**src/rtl/lease_table_loader_pkg.sv**
```systemverilog
// Shared definitions for the lease table loader.
//   - Loader FSM state encoding
//   - Probability field width
//   - CLOG2 helper macro
//   - Array-select values for the table address MSB
`ifndef LEASE_TABLE_LOADER_CLOG2
`define LEASE_TABLE_LOADER_CLOG2
`define CLOG2(x) $clog2(x)
`endif

package lease_table_loader_pkg;

  localparam int PROB_W = 9;

  // The table address MSB picks the array.
  // Array 0 holds ref addr/lease0; array 1 holds lease1/prob.
  localparam logic ARR_SEL_LEASE0 = 1'b0;
  localparam logic ARR_SEL_LEASE1 = 1'b1;

  typedef enum logic [1:0] {
    ST_IDLE  = 2'd0,
    ST_WR_T1 = 2'd1,
    ST_WR_T0 = 2'd2,
    ST_CLEAR = 2'd3
  } ltl_state_e;

endpackage

```
**src/rtl/lease_table_loader.sv**
```systemverilog
// Lease table loader: converts one lease record per valid/ready handshake into
// the table's two-array write sequence. It also owns the table write pointer,
// the fill count and sticky overflow status, and sweeps the table on clear.
//
// Ports:
//   clock_i, reset_i       clock, synchronous active-high reset
//   rec_*                  record input handshake and fields
//   clear_i                pulse: invalidate the whole table, reset pointer
//   busy_o                 FSM not idle
//   count_o, full_o        entries written since clear/reset, count == N_ENTRIES
//   overflow_o             sticky: a record arrived while full and was dropped
//   tbl_*                  table write/invalidate port
//
// state    | meaning
// ---------+--------------------------------------------------------------
// ST_IDLE  | waiting for a record or clear; drives {0,ptr} on tbl_addr_o
// ST_WR_T1 | writes lease1/prob into array 1 at ptr
// ST_WR_T0 | writes ref addr/lease0 into array 0 at ptr (marks entry valid)
// ST_CLEAR | invalidates array-0 entries 0..N_ENTRIES-1, one per cycle
module lease_table_loader
  import lease_table_loader_pkg::*;
#(
  parameter int unsigned N_ENTRIES         = 128,
  parameter int unsigned BW_LEASE_REGISTER = 32,
  parameter int unsigned BW_REF_ADDR       = 32,
  localparam int unsigned BW_ENTRIES       = `CLOG2(N_ENTRIES)
) (
  input  logic                         clock_i,
  input  logic                         reset_i,
  input  logic                         rec_valid_i,
  output logic                         rec_ready_o,
  input  logic [BW_REF_ADDR-1:0]       rec_ref_addr_i,
  input  logic [BW_LEASE_REGISTER-1:0] rec_lease0_i,
  input  logic [BW_LEASE_REGISTER-1:0] rec_lease1_i,
  input  logic [PROB_W-1:0]            rec_prob_i,
  input  logic                         clear_i,
  output logic                         busy_o,
  output logic [BW_ENTRIES:0]          count_o,
  output logic                         full_o,
  output logic                         overflow_o,
  output logic [BW_ENTRIES:0]          tbl_addr_o,
  output logic                         tbl_wren_ref_addr_o,
  output logic                         tbl_wren_lease_o,
  output logic                         tbl_rmen_o,
  output logic [BW_REF_ADDR-1:0]       tbl_ref_addr_o,
  output logic [BW_LEASE_REGISTER-1:0] tbl_lease_o
);

  localparam int unsigned BW_CNT = BW_ENTRIES + 1;
  localparam logic [BW_CNT-1:0] COUNT_FULL = BW_CNT'(N_ENTRIES);

  ltl_state_e                   state_q, state_d;
  logic [BW_ENTRIES-1:0]        ptr_q, ptr_d;
  logic [BW_CNT-1:0]            count_q, count_d;
  logic                         overflow_q, overflow_d;
  logic                         clear_pending_q, clear_pending_d;
  logic [BW_ENTRIES-1:0]        clr_cnt_q, clr_cnt_d;
  logic [BW_REF_ADDR-1:0]       ref_addr_q, ref_addr_d;
  logic [BW_LEASE_REGISTER-1:0] lease0_q, lease0_d;
  logic [BW_LEASE_REGISTER-1:0] lease1_q, lease1_d;
  logic [PROB_W-1:0]            prob_q, prob_d;
  logic                         full;
  logic                         rec_ready;

  assign full = (count_q == COUNT_FULL);

  always_comb begin
    state_d             = state_q;
    ptr_d               = ptr_q;
    count_d             = count_q;
    overflow_d          = overflow_q;
    clear_pending_d     = clear_pending_q;
    clr_cnt_d           = clr_cnt_q;
    ref_addr_d          = ref_addr_q;
    lease0_d            = lease0_q;
    lease1_d            = lease1_q;
    prob_d              = prob_q;
    rec_ready           = 1'b0;
    tbl_addr_o          = {ARR_SEL_LEASE0, ptr_q};
    tbl_wren_ref_addr_o = 1'b0;
    tbl_wren_lease_o    = 1'b0;
    tbl_rmen_o          = 1'b0;
    tbl_ref_addr_o      = '0;
    tbl_lease_o         = '0;

    case (state_q)
      ST_IDLE: begin
        // Gated by reset so nothing looks accepted while reset is held.
        rec_ready = !clear_i && !clear_pending_q && !reset_i;
        if (clear_i || clear_pending_q) begin
          state_d   = ST_CLEAR;
          clr_cnt_d = '1;
        end else if (rec_valid_i && rec_ready) begin
          ref_addr_d = rec_ref_addr_i;
          lease0_d   = rec_lease0_i;
          lease1_d   = rec_lease1_i;
          prob_d     = rec_prob_i;
          // When full the record is swallowed so upstream never stalls.
          if (full) overflow_d = 1'b1;
          else      state_d    = ST_WR_T1;
        end
      end

      ST_WR_T1: begin
        tbl_addr_o          = {ARR_SEL_LEASE1, ptr_q};
        tbl_wren_ref_addr_o = 1'b1;
        tbl_wren_lease_o    = 1'b1;
        tbl_ref_addr_o      = BW_REF_ADDR'(lease1_q);
        tbl_lease_o         = BW_LEASE_REGISTER'(prob_q);
        if (clear_i) clear_pending_d = 1'b1;
        state_d = ST_WR_T0;
      end

      ST_WR_T0: begin
        tbl_addr_o          = {ARR_SEL_LEASE0, ptr_q};
        tbl_wren_ref_addr_o = 1'b1;
        tbl_wren_lease_o    = 1'b1;
        tbl_ref_addr_o      = ref_addr_q;
        tbl_lease_o         = lease0_q;
        ptr_d               = ptr_q + 1'b1;
        count_d             = count_q + 1'b1;
        if (clear_i || clear_pending_q) begin
          clear_pending_d = 1'b1;
          clr_cnt_d       = '1;
          state_d         = ST_CLEAR;
        end else begin
          state_d = ST_IDLE;
        end
      end

      ST_CLEAR: begin
        // Remaining-count down-counter; N is a power of two, so the
        // ascending index is just its bitwise inverse.
        tbl_addr_o = {ARR_SEL_LEASE0, ~clr_cnt_q};
        tbl_rmen_o = 1'b1;
        if (clr_cnt_q == '0) begin
          ptr_d           = '0;
          count_d         = '0;
          overflow_d      = 1'b0;
          clear_pending_d = 1'b0;
          state_d         = ST_IDLE;
        end else begin
          clr_cnt_d = clr_cnt_q - 1'b1;
        end
      end

      default: state_d = ST_IDLE;
    endcase
  end

  always_ff @(posedge clock_i) begin
    if (reset_i) begin
      state_q         <= ST_IDLE;
      ptr_q           <= '0;
      count_q         <= '0;
      overflow_q      <= 1'b0;
      clear_pending_q <= 1'b0;
      clr_cnt_q       <= '0;
      ref_addr_q      <= '0;
      lease0_q        <= '0;
      lease1_q        <= '0;
      prob_q          <= '0;
    end else begin
      state_q         <= state_d;
      ptr_q           <= ptr_d;
      count_q         <= count_d;
      overflow_q      <= overflow_d;
      clear_pending_q <= clear_pending_d;
      clr_cnt_q       <= clr_cnt_d;
      ref_addr_q      <= ref_addr_d;
      lease0_q        <= lease0_d;
      lease1_q        <= lease1_d;
      prob_q          <= prob_d;
    end
  end

  assign rec_ready_o = rec_ready;
  assign busy_o      = (state_q != ST_IDLE);
  assign count_o     = count_q;
  assign full_o      = full;
  assign overflow_o  = overflow_q;

endmodule

```
**config.mk**
```make
export PLATFORM = asap7
export DESIGN_NAME = lease_table_loader
export DESIGN_NICKNAME = d
export VERILOG_FILES = /design/src/rtl/lease_table_loader_pkg.sv /design/src/rtl/lease_table_loader.sv
export SDC_FILE = /design/constraint.sdc
export NUM_CORES = 1
export LEC_CHECK = 0
export ABC_AREA = 1
export ABC_CLOCK_PERIOD_IN_PS = 330
export BUFFER_PORTS_ARGS = -buffer_cell BUFx2_ASAP7_75t_R
export CORE_ASPECT_RATIO = 2
export CORE_UTILIZATION = 35
export CORNER = BC
export CTS_CLUSTER_SIZE = 14
export DETAILED_ROUTE_END_ITERATION = 6
export HOLD_SLACK_MARGIN = 12.0
export PLACE_DENSITY = 0.64
export SLEW_MARGIN = 15
export SYNTH_ARGS = -nofsm -noshare
export SYNTH_HDL_FRONTEND = slang
export SYNTH_SLANG_ARGS = --single-unit
```
**constraint.sdc**
```tcl
# times in ps, capacitances in fF
create_clock -name clock_i -period 330 [get_ports clock_i]
set_clock_uncertainty 5 [all_clocks]
set_input_delay 33 -clock clock_i [delete_from_list [all_inputs] [get_ports clock_i]]
set_output_delay 33 -clock clock_i [all_outputs]
set_load 1 [all_outputs]
```
==> out/metrics.csv, run 1 <==
metric,value,unit
cts.sinks,131,
slew_headroom,32.71,%
ir_drop,4875,uV
drt-m2-wl,853,um
cp_max_fo,13,
ys_warn_count,1,
drt_iter0_drc,124,
place_congestion,0.5488,
clock_path_buffers,2,
finalHoldViolations,0,
clock.fmax,3276,MHz
grt_max_degree,58,
multi_input_area,48.81,um2
cp-start-kind,flip-flop,
powerDensity,15150,mW/mm2
cp_top_family,buffers and inverters,
grt_pass1_vias,7298,
p_leak,78.56,nW
comb_power_share,24.6,%
cts_resized,0,
register_area,38.20,um2
crit_buf_inv,4,
use_m2,15.43,%
clk_latency,63,ps
postCtsSetupBuffers,0,
grt_pass1_wl,3641,um
p_sw,0.0006779,W
io_buffers,195,
setup_viol,0,
cts_hold_buf,203,
drive_above_1_share,51.29,%
ff2ff_path_depth,7,
wl_m3,1324,um
postSynthCellCount,651,
ys_ff_latch,131,
path_cells,"INVx2, NOR2x1, INVx2, BUFx3, OAI22x1, BUFx2",
power.internal,0.001463,W
setup.worst_path.start,state_q[1]$_SDFFE_PP0P_,
core,270.8,um2
critPathSlowestCell,DFFHQNx1,
routed_wl,2452,um
min_to,lease0_q[20]$_SDFFE_PP0P_,
crit-reg2reg-capture,lease0_q[10]$_SDFFE_PP0P_,
drc,0,
synth.cell_area,96.36,um2
r2r_start,state_q[0]$_SDFFE_PP0P_,
hpwl,1676,um
tns,0,ps
root_buffer,BUFx8,
status,finished clean,
initial_core_util,35.58,%
r2r_slack,55,ps
gr-usage-m4,2.749,%
grt-busiest-layer,M3,
die_w,13.73,um
hold_depth,6,
cts_inserted_buffers,17,
critical_path_class,flip-flop to output port,
fin_nets,1263,
wl_m4,170,um
cpMostUsedCell,INVx2,
hold_class,input pin to flip-flop,
clk_pin_slew_worst_paths,11,ps
die_y,25.46,um
rsz0062_at_grt,no,
h-tree-depth,4,
ys_seq_area_share,39.64,%
n_antenna_cell,0,
critPathMaxStageDelay,52,ps
worstMarginPinSlew,215.3,ps
swShare,31.66,%
syn2layout_area_growth,46.65,%
rows,86,
vias,7995,
critPathRequiredTime,292,ps
synth_cell_type_count,31,
avgSynthCellArea,0.1480,um2
cp_data_arrival_time,267,ps
crit_cells,6,
cts_tree,built,
power_frac_clock,40.7,%
dr.pass1.iters,3,
grt.m3_usage,18.34,%
fin_crit_sh,92.50,%
viasPerCell,5.975,
dp_cells,980,
ant_nets,0,
grt_overflow,0,
cap_violations,0,
critPathCaptureType,output port,
final_max_slew_viol_count,0,
pin_count,196,
grt_util_all_layers,8.259,%
nFillCells,1305,
pwr-share-seq,34.6,%
synth_nets,760,
instances_no_fill,1338,
wl_per_cell,1.833,um
fin_crit,305.2,ps
die_area,349.7,um2
hold_start,rec_lease0_i[20],
==> routing by layer <==
metal	share of wire [%]	up-vias
M1	-	3265
M3	54	392
M7	0	-
M6	0	0
M4	6.9	103
M2	35	4235
M5	4.2	0
==> flip-flops by register name, summed over array words and instances (netlist names), 2 cells and up <==
name and flops:
clr_cnt_q 7, count_o 8, lease0_q 32, lease1_q 32
prob_q 9, ptr_q 7, ref_addr_q 32, state_q 2
==> worst register-to-register path: cells and delay by family, from the launching register on <==
kind | cells | stage delay [ps]
AND/OR/NAND/NOR | 2 | 62
flip-flops | 1 | 61
AO/OA/AOI/OAI | 2 | 23
buffers and inverters | 3 | 111
==> worst max-delay path by stage <==
stage | end | slack (ps)
floorplan | tbl_wren_ref_addr_o | 113
global placement | tbl_ref_addr_o[30] | 89
detailed placement | ref_addr_q[20]$_SDFFE_PP0P_ | 80
CTS | tbl_ref_addr_o[30] | 21
global route | tbl_ref_addr_o[24] | 13
finish | tbl_ref_addr_o[24] | 25
==> cell type report <==
cell class | count | area share (%)
inverters | 33 | 1.166
repair buffers | 540 | 28.37
clock buffers | 19 | 4.230
flip-flops and latches | 131 | 27.03
well taps | 172 | 3.549
clock inverters | 12 | 1.104
multi-input cells | 431 | 34.54
==> per-stage QoR <==
| step | utilization [%] | hold WS (ps) | area, um2 | power [W] | worst slack [ps] |
|---|---|---|---|---|---|
| after floorplan | - | 30.18 | 96.36 | 0.001113 | 113.4 |
| after global placement | 40.59 | 31.32 | 109.9 | 0.001192 | 88.52 |
| after detailed placement | 40.59 | 31.25 | 109.9 | 0.001193 | 79.85 |
| after CTS | 48.84 | -18.82 | 132.3 | 0.002117 | 20.86 |
| after global routing | 52.17 | 13.53 | 141.3 | 0.002198 | 13.06 |
| final | 52.17 | 14.32 | 141.3 | 0.002141 | 24.75 |
==> kinds of logic (layout without fill, tap and decap cells) <==
group                  Yosys count  count (layout)  share of synthesized area (%)
and+or+nand+nor                109             109                          10.94
buffers and inverters           89             604                          9.790
AOI/OAI and AO/OA              322             322                          39.63
DFF                            131             131                          39.64
==> cells in the mapped netlist <==
library cell | n | area share, %
OR3x1 | 1 | 0.091
NAND3x1 | 1 | 0.17
OR2x2 | 1 | 0.091
AND3x1 | 3 | 0.27
NOR2x1 | 48 | 4.4
BUFx4f | 2 | 0.24
OAI22x1 | 41 | 6.2
INVx1 | 27 | 1.2
AND2x2 | 3 | 0.27
BUFx2 | 17 | 1.3
OAI21x1 | 124 | 15
AND4x1 | 3 | 0.32
BUFx3 | 11 | 1.0
BUFx12f | 11 | 3.0
AOI22x1 | 1 | 0.15
NAND3x2 | 1 | 0.30
NOR2x2 | 2 | 0.30
OR4x1 | 3 | 0.32
NAND2x2 | 3 | 0.45
AOI21x1 | 131 | 16
INVx8 | 1 | 0.15
NOR3x1 | 4 | 0.67
OA21x2 | 9 | 0.95
BUFx6f | 5 | 0.76
AND2x4 | 1 | 0.15
NAND2x1 | 35 | 3.2
BUFx8 | 10 | 1.8
INVx3 | 1 | 0.076
DFFHQNx1 | 131 | 40
INVx2 | 4 | 0.24
AO21x1 | 16 | 1.5
==> placed cells by master (no fill, tap or decap), types with 4 or more instances in the layout <==
| cell type | synthesis | layout |
|---|---|---|
| NOR3x1 | 4 | 4 |
| BUFx2 | 17 | 522 |
| INVx2 | 4 | 5 |
| BUFx6f | 5 | 8 |
| DFFHQNx1 | 131 | 131 |
| AOI21x1 | 131 | 131 |
| INVx3 | 1 | 6 |
| NOR2x1 | 48 | 48 |
| INVx1 | 27 | 26 |
| OA21x2 | 9 | 9 |
| BUFx16f | 0 | 16 |
| NAND2x1 | 35 | 35 |
| OAI22x1 | 41 | 41 |
| OAI21x1 | 124 | 124 |
| AO21x1 | 16 | 16 |
| BUFx3 | 11 | 10 |
==> power groups by stage <==
stage          sequential, W  combinational (W)  clock, W
5_1_grt             0.000744           0.000552  0.000902
3_5_place_dp        0.000759           0.000435         0
4_1_cts             0.000742           0.000492  0.000884
6_report            0.000741           0.000528  0.000872
3_3_place_gp        0.000759           0.000433         0
2_1_floorplan       0.000747           0.000366         0
Power figures use the tool's default switching activity.
==> inputs of run 2 (changes only) <==
--- a/config.mk
+++ b/config.mk
@@ -10,4 +10,5 @@
 export BUFFER_PORTS_ARGS = -buffer_cell BUFx2_ASAP7_75t_R
 export CORE_ASPECT_RATIO = 2
+export CORE_MARGIN = 1.2
 export CORE_UTILIZATION = 35
 export CORNER = BC
==> constraint.sdc (replaced) <==
# times in ps, capacitances in fF
create_clock -name clock_i -period 330 [get_ports clock_i]
set_clock_uncertainty 5 [all_clocks]
set_input_delay 16.5 -clock clock_i [delete_from_list [all_inputs] [get_ports clock_i]]
set_output_delay 16.5 -clock clock_i [all_outputs]
set_load 1 [all_outputs]
==> run 2 against run 1 <==
  * Clock power rose by 5.2%
  * First-iteration DRC count is 2.4% lower
  * Clock-buffer cell count increased by 5
  * Hold slack lost 2.5 ps
  * Wire length is 9.2% higher
  * Register-to-register slack lost 4 ps
  * Die area rose by 4.5%
  * Cell count up 9.0%
  * Non-clock buffer count is 120 higher
  * Utilization up 3.3 points
  * Largest cell class is now buffers
  * Highest routed layer unchanged
==> out/metrics.csv, run 2 (synthesis results as in run 1) <==
metric,value,unit
fin_nets,1383,
pin_count,196,
clock_path_buffers,2,
rows,86,
p_leak,86.36,nW
grt_pass1_wl,3796,um
grt.m3_usage,17.89,%
fin_area,150.4,um2
cts.sinks,131,
hold_start,clear_i,
register_area,38.20,um2
hold_depth,6,
cp-start-kind,flip-flop,
critPathRequiredTime,309,ps
powerDensity,14870,mW/mm2
ant_nets,0,
final_max_slew_viol_count,0,
critPathCaptureType,output port,
io_buffers,195,
cts_inserted_buffers,17,
grt_pass1_vias,7459,
fin_crit_sh,88.81,%
finalHoldViolations,0,
setup_viol,0,
r2r_start,state_q[0]$_SDFFE_PP0P_,
min_to,state_q[0]$_SDFFE_PP0P_,
drc,0,
r2r_slack,51,ps
root_buffer,BUFx8,
drive_above_1_share,55.87,%
cts_tree,built,
dr.pass1.iters,4,
hpwl,1750,um
cts_resized,0,
dpl_cell_area,109.9,um2
cap_violations,0,
syn2layout_area_growth,56.05,%
fin_crit,293.1,ps
worstMarginPinSlew,222.4,ps
clk_pin_slew_worst_paths,10,ps
use_m2,16.36,%
clock.fmax,3412,MHz
routed_wl,2677,um
final_cell_mix,"BUFx2, AOI21x1, DFFHQNx1",
tns,0,ps
grt_overflow,0,
initial_core_util,35.58,%
grt-busiest-layer,M3,
setup.worst_path.start,state_q[1]$_SDFFE_PP0P_,
status,finished clean,
h-tree-depth,4,
critical_path_class,flip-flop to output port,
grt_max_degree,68,
ff2ff_path_depth,8,
clk_latency,60,ps
crit-reg2reg-capture,ref_addr_q[3]$_SDFFE_PP0P_,
biggestRegsByFlops,"lease0_q (32), lease1_q (32), ref_addr_q (32)",
n_antenna_cell,0,
hold_class,input pin to flip-flop,
multi_input_area,48.81,um2
timing.final.ws_setup,36.94,ps
nFillCells,1244,
drt_iter0_drc,121,
die_w,14.13,um
postCtsSetupBuffers,0,
slew_headroom,30.51,%
grt_util_all_layers,8.278,%
layout_commonest_cell,BUFx2,
die_y,25.86,um
die_area,365.5,um2
vias,8676,
viasPerCell,5.947,
core,270.8,um2
cp_max_fo,17,
gr-usage-m4,3.268,%
cp_data_arrival_time,272,ps
ir_drop,4908,uV
wl_per_cell,1.835,um
dp_slack,93.93,ps
place_congestion,0.5534,
rsz0062_at_grt,no,
[run 2: changes by cell type in the layout (fill, tap and decap cells not counted)]
cell          before  now
BUFx2            522  643
BUFx12             1    4
INVx6              3    0
BUFx3             10    8
BUFx4f             0    2
BUFx6f             8    9
CKINVDCx5p33       2    1
[run 2: worst max-delay path by stage]
stage | slack, ps | to | cells after the start
2_1_floorplan | 130 | tbl_wren_ref_addr_o | 6
3_3_place_gp | 93 | ref_addr_q[3]$_SDFFE_PP0P_ | 6
3_5_place_dp | 94 | ref_addr_q[3]$_SDFFE_PP0P_ | 6
4_1_cts | 34 | tbl_ref_addr_o[0] | 6
5_1_grt | 23 | tbl_ref_addr_o[10] | 6
6_report | 37 | tbl_ref_addr_o[8] | 6
[run 2: power breakdown]
part / total (W) / switching (W) / internal, W
Clock: 0.000917 / 0.000305 / 0.000612
Combinational: 0.000576 / 0.000311 / 0.000265
Sequential: 0.000742 / 0.0000581 / 0.000684
[run 2: routing by layer]
layer	part of all wire, %	routed length (um)
M6	0	0
M7	0	0
M2	33	892
M4	8.9	238
M3	54	1451
M5	3.5	95
[run 2: cell type report]
type                    instances  area share, %
clock buffers                  24          4.596
clock inverters                 8         0.5915
inverters                      33          1.096
multi-input cells             431          32.46
flip-flops and latches        131          25.40
well taps                     172          3.336
repair buffers                660          32.51
[run 2: critical path, stage by stage, from the launching register on]
cell	delay [ps]
DFFHQNx1	52
INVx2	22
NOR2x1	18
INVx2	43
BUFx6f	30
OAI22x1	15
BUFx2	18
[run 2: timing repair]
action                                  4_1_cts  5_1_grt
hold endpoints to repair                    124      105
hold buffers                                204      244
endpoints found under the setup margin        0        0
[run 2: stage by stage]
| stage | hold WS [ps] | util [%] | cells | power, W |
|---|---|---|---|---|
| after floorplan | 13.87 | - | 651 | 0.001113 |
| after global placement | 27.56 | 40.58 | 979 | 0.001196 |
| after detailed placement | 27.86 | 40.58 | 979 | 0.001198 |
| after CTS | -36.94 | 48.95 | 1215 | 0.002172 |
| after global routing | 11.09 | 55.52 | 1459 | 0.002299 |
| final | 11.81 | 55.52 | 1459 | 0.002235 |
==> inputs of run 3 (changes only) <==
ABC_AREA = not set   (was 1)
SKIP_LAST_GASP = 1   (was not set)
==> run 3 against run 2 <==
  * Area after synthesis down 5.7%
  * Non-clock buffer count fell by 20
  * First-iteration DRC count down 13%
  * Sequential share of layout area increased by 0.95 points
  * Clock-buffer cell count up 2
  * Largest cell class unchanged
==> out/metrics.csv, run 3 <==
metric,value,unit
status,finished clean,
cp_max_fo,25,
clock.fmax,3306,MHz
drc,0,
die_area,347.2,um2
async_flop_share,0,%
wl_per_cell,1.913,um
finalHoldViolations,0,
fin_nets,1329,
synth_cell_type_count,32,
cp-start-kind,flip-flop,
setup.worst_path.start,state_q[0]$_SDFFE_PP0P_,
critPathCaptureType,output port,
place_congestion,0.5579,
core,254.1,um2
grt_max_degree,90,
post-route-util,57.05,%
dr.pass1.iters,3,
clk_latency,65,ps
powerDensity,16660,mW/mm2
io_buffers,195,
synth_top_cell_by_area,DFFHQNx1,
synth_nets,730,
dpl_cell_area,105.2,um2
ir_drop,5355,uV
critical_path_class,flip-flop to output port,
cp_data_arrival_time,281,ps
cts_tree,built,
fin_crit,302.5,ps
hpwl,1644,um
viasPerCell,6.124,
critPathRequiredTime,309,ps
routed_wl,2676,um
grt_util_all_layers,8.288,%
synth_top_area_share,42.06,%
h-tree-depth,4,
root_buffer,BUFx8,
cap_violations,0,
ys_warn_count,1,
n_antenna_cell,0,
drive_above_1_share,66.26,%
grt_pass1_vias,7240,
fin_crit_sh,91.67,%
yosysMostFrequentCell,DFFHQNx1,
ant_nets,0,
rsz0062_at_grt,no,
layout_commonest_cell,BUFx2,
wl_m3,1444,um
synth_top_cells_by_count,"DFFHQNx1, OA21x2, OAI21x1",
ys_top_cells_by_area,"DFFHQNx1, OAI21x1, OA21x2",
timing.final.ws_setup,27.49,ps
biggestRegsByFlops,"lease0_q (32), lease1_q (32), ref_addr_q (32)",
wl_m4,214,um
pin_count,196,
grt_overflow,0,
syn2layout_area_growth,59.62,%
r2r_start,state_q[1]$_SDFFE_PP0P_,
cts_resized,0,
clk_pin_slew_worst_paths,10,ps
ys_ff_latch,131,
tns,0,ps
dp_cells,938,
clock_path_buffers,2,
setup_viol,0,
vias,8568,
grt_pass1_wl,3666,um
drt-m2-wl,904,um
avgSynthCellArea,0.1462,um2
rows,83,
synth.cell_area,90.82,um2
cts_inserted_buffers,17,
die_y,25.18,um
final_cell_mix,"BUFx2, DFFHQNx1, OA21x2",
ys_seq_area_share,42.06,%
ys.flop_type,DFFHQNx1,
slew_headroom,22.82,%
postSynthCellCount,621,
dp_slack,87.45,ps
final_max_slew_viol_count,0,
cts.sinks,131,
instances_no_fill,1399,
hold_start,rec_ref_addr_i[24],
fin_area,145.0,um2
hold_class,input pin to flip-flop,
worstMarginPinSlew,247.0,ps
initial_core_util,35.74,%
die_w,13.79,um
p_leak,90.16,nW
drt_iter0_drc,105,
run 3: changes by cell type in the layout (fill, tap and decap cells not counted), sizes merged, moves of 5 or more:
| cell | change |
|---|---|
| AND3 | +13 |
| AOI21 | -125 |
| BUF | -18 |
| INV | -11 |
| NAND2 | -26 |
| NOR2 | -18 |
| OA21 | +110 |
| OA211 | +10 |
| OAI21 | -15 |
| OR3 | +5 |
| OR5 | +5 |
run 3: stage by stage:
step           hold WS [ps]  power (W)
2_1_floorplan         17.07   0.001190
3_3_place_gp          28.57   0.001283
3_5_place_dp          28.66   0.001285
4_1_cts              -35.67   0.002346
5_1_grt               1.622   0.002477
6_report              4.883   0.002415
run 3: repair_timing:
| action | in CTS | in global routing |
|---|---|---|
| endpoints found under the hold margin | 120 | 122 |
| setup endpoints to repair | 0 | 0 |
| setup buffers | 0 | 0 |
| hold buffers | 195 | 234 |
run 3: kinds of logic after synthesis:
kind of cell           Yosys count  synth area share [%]
AO/OA/AOI/OAI                  309                 39.35
flip-flops                     131                 42.06
AND/OR/NAND/NOR                 97                 10.10
buffers and inverters           84                 8.493
run 3: path summary, 6_finish.rpt:
kind | to | slack (ps) | cells after the start
max | tbl_ref_addr_o[1] | 27 | 5
min | ref_addr_q[24]$_SDFFE_PP0P_ | 5 | 5
max reg2reg | lease1_q[13]$_SDFFE_PP0P_ | 55 | 6
min reg2reg | count_o[7]$_SDFFE_PP0P_ | 43 | 2
run 3: power breakdown:
part	internal [W]	switching [W]	total [W]
clock network	0.000695	0.000302	0.000997
registers	0.000725	0.0000813	0.000806
logic	0.000327	0.000286	0.000613
run 3: area by class of cell:
class | instances | area, um2
well taps | 166 | 4.841
inverters | 24 | 1.094
multi-input cells | 406 | 44.98
flip-flops and latches | 131 | 38.20
repair buffers | 640 | 47.31
clock inverters | 6 | 0.7144
fillers | 1167 | 109.2
clock buffers | 26 | 7.829
run 3: worst max-delay path, stage by stage, from the launching register on:
cell and delay (ps):
DFFHQNx1 56, INVx1 35, NAND2x2 39, BUFx6f 32, OAI22x1 18, BUFx2 18
run 3: layer usage:
metal,share of wire [%],track usage [%]
M2,34,16.25
M3,54,17.48
M4,8.0,3.122
M5,4.2,3.460
M6,0,0
M7,0,0
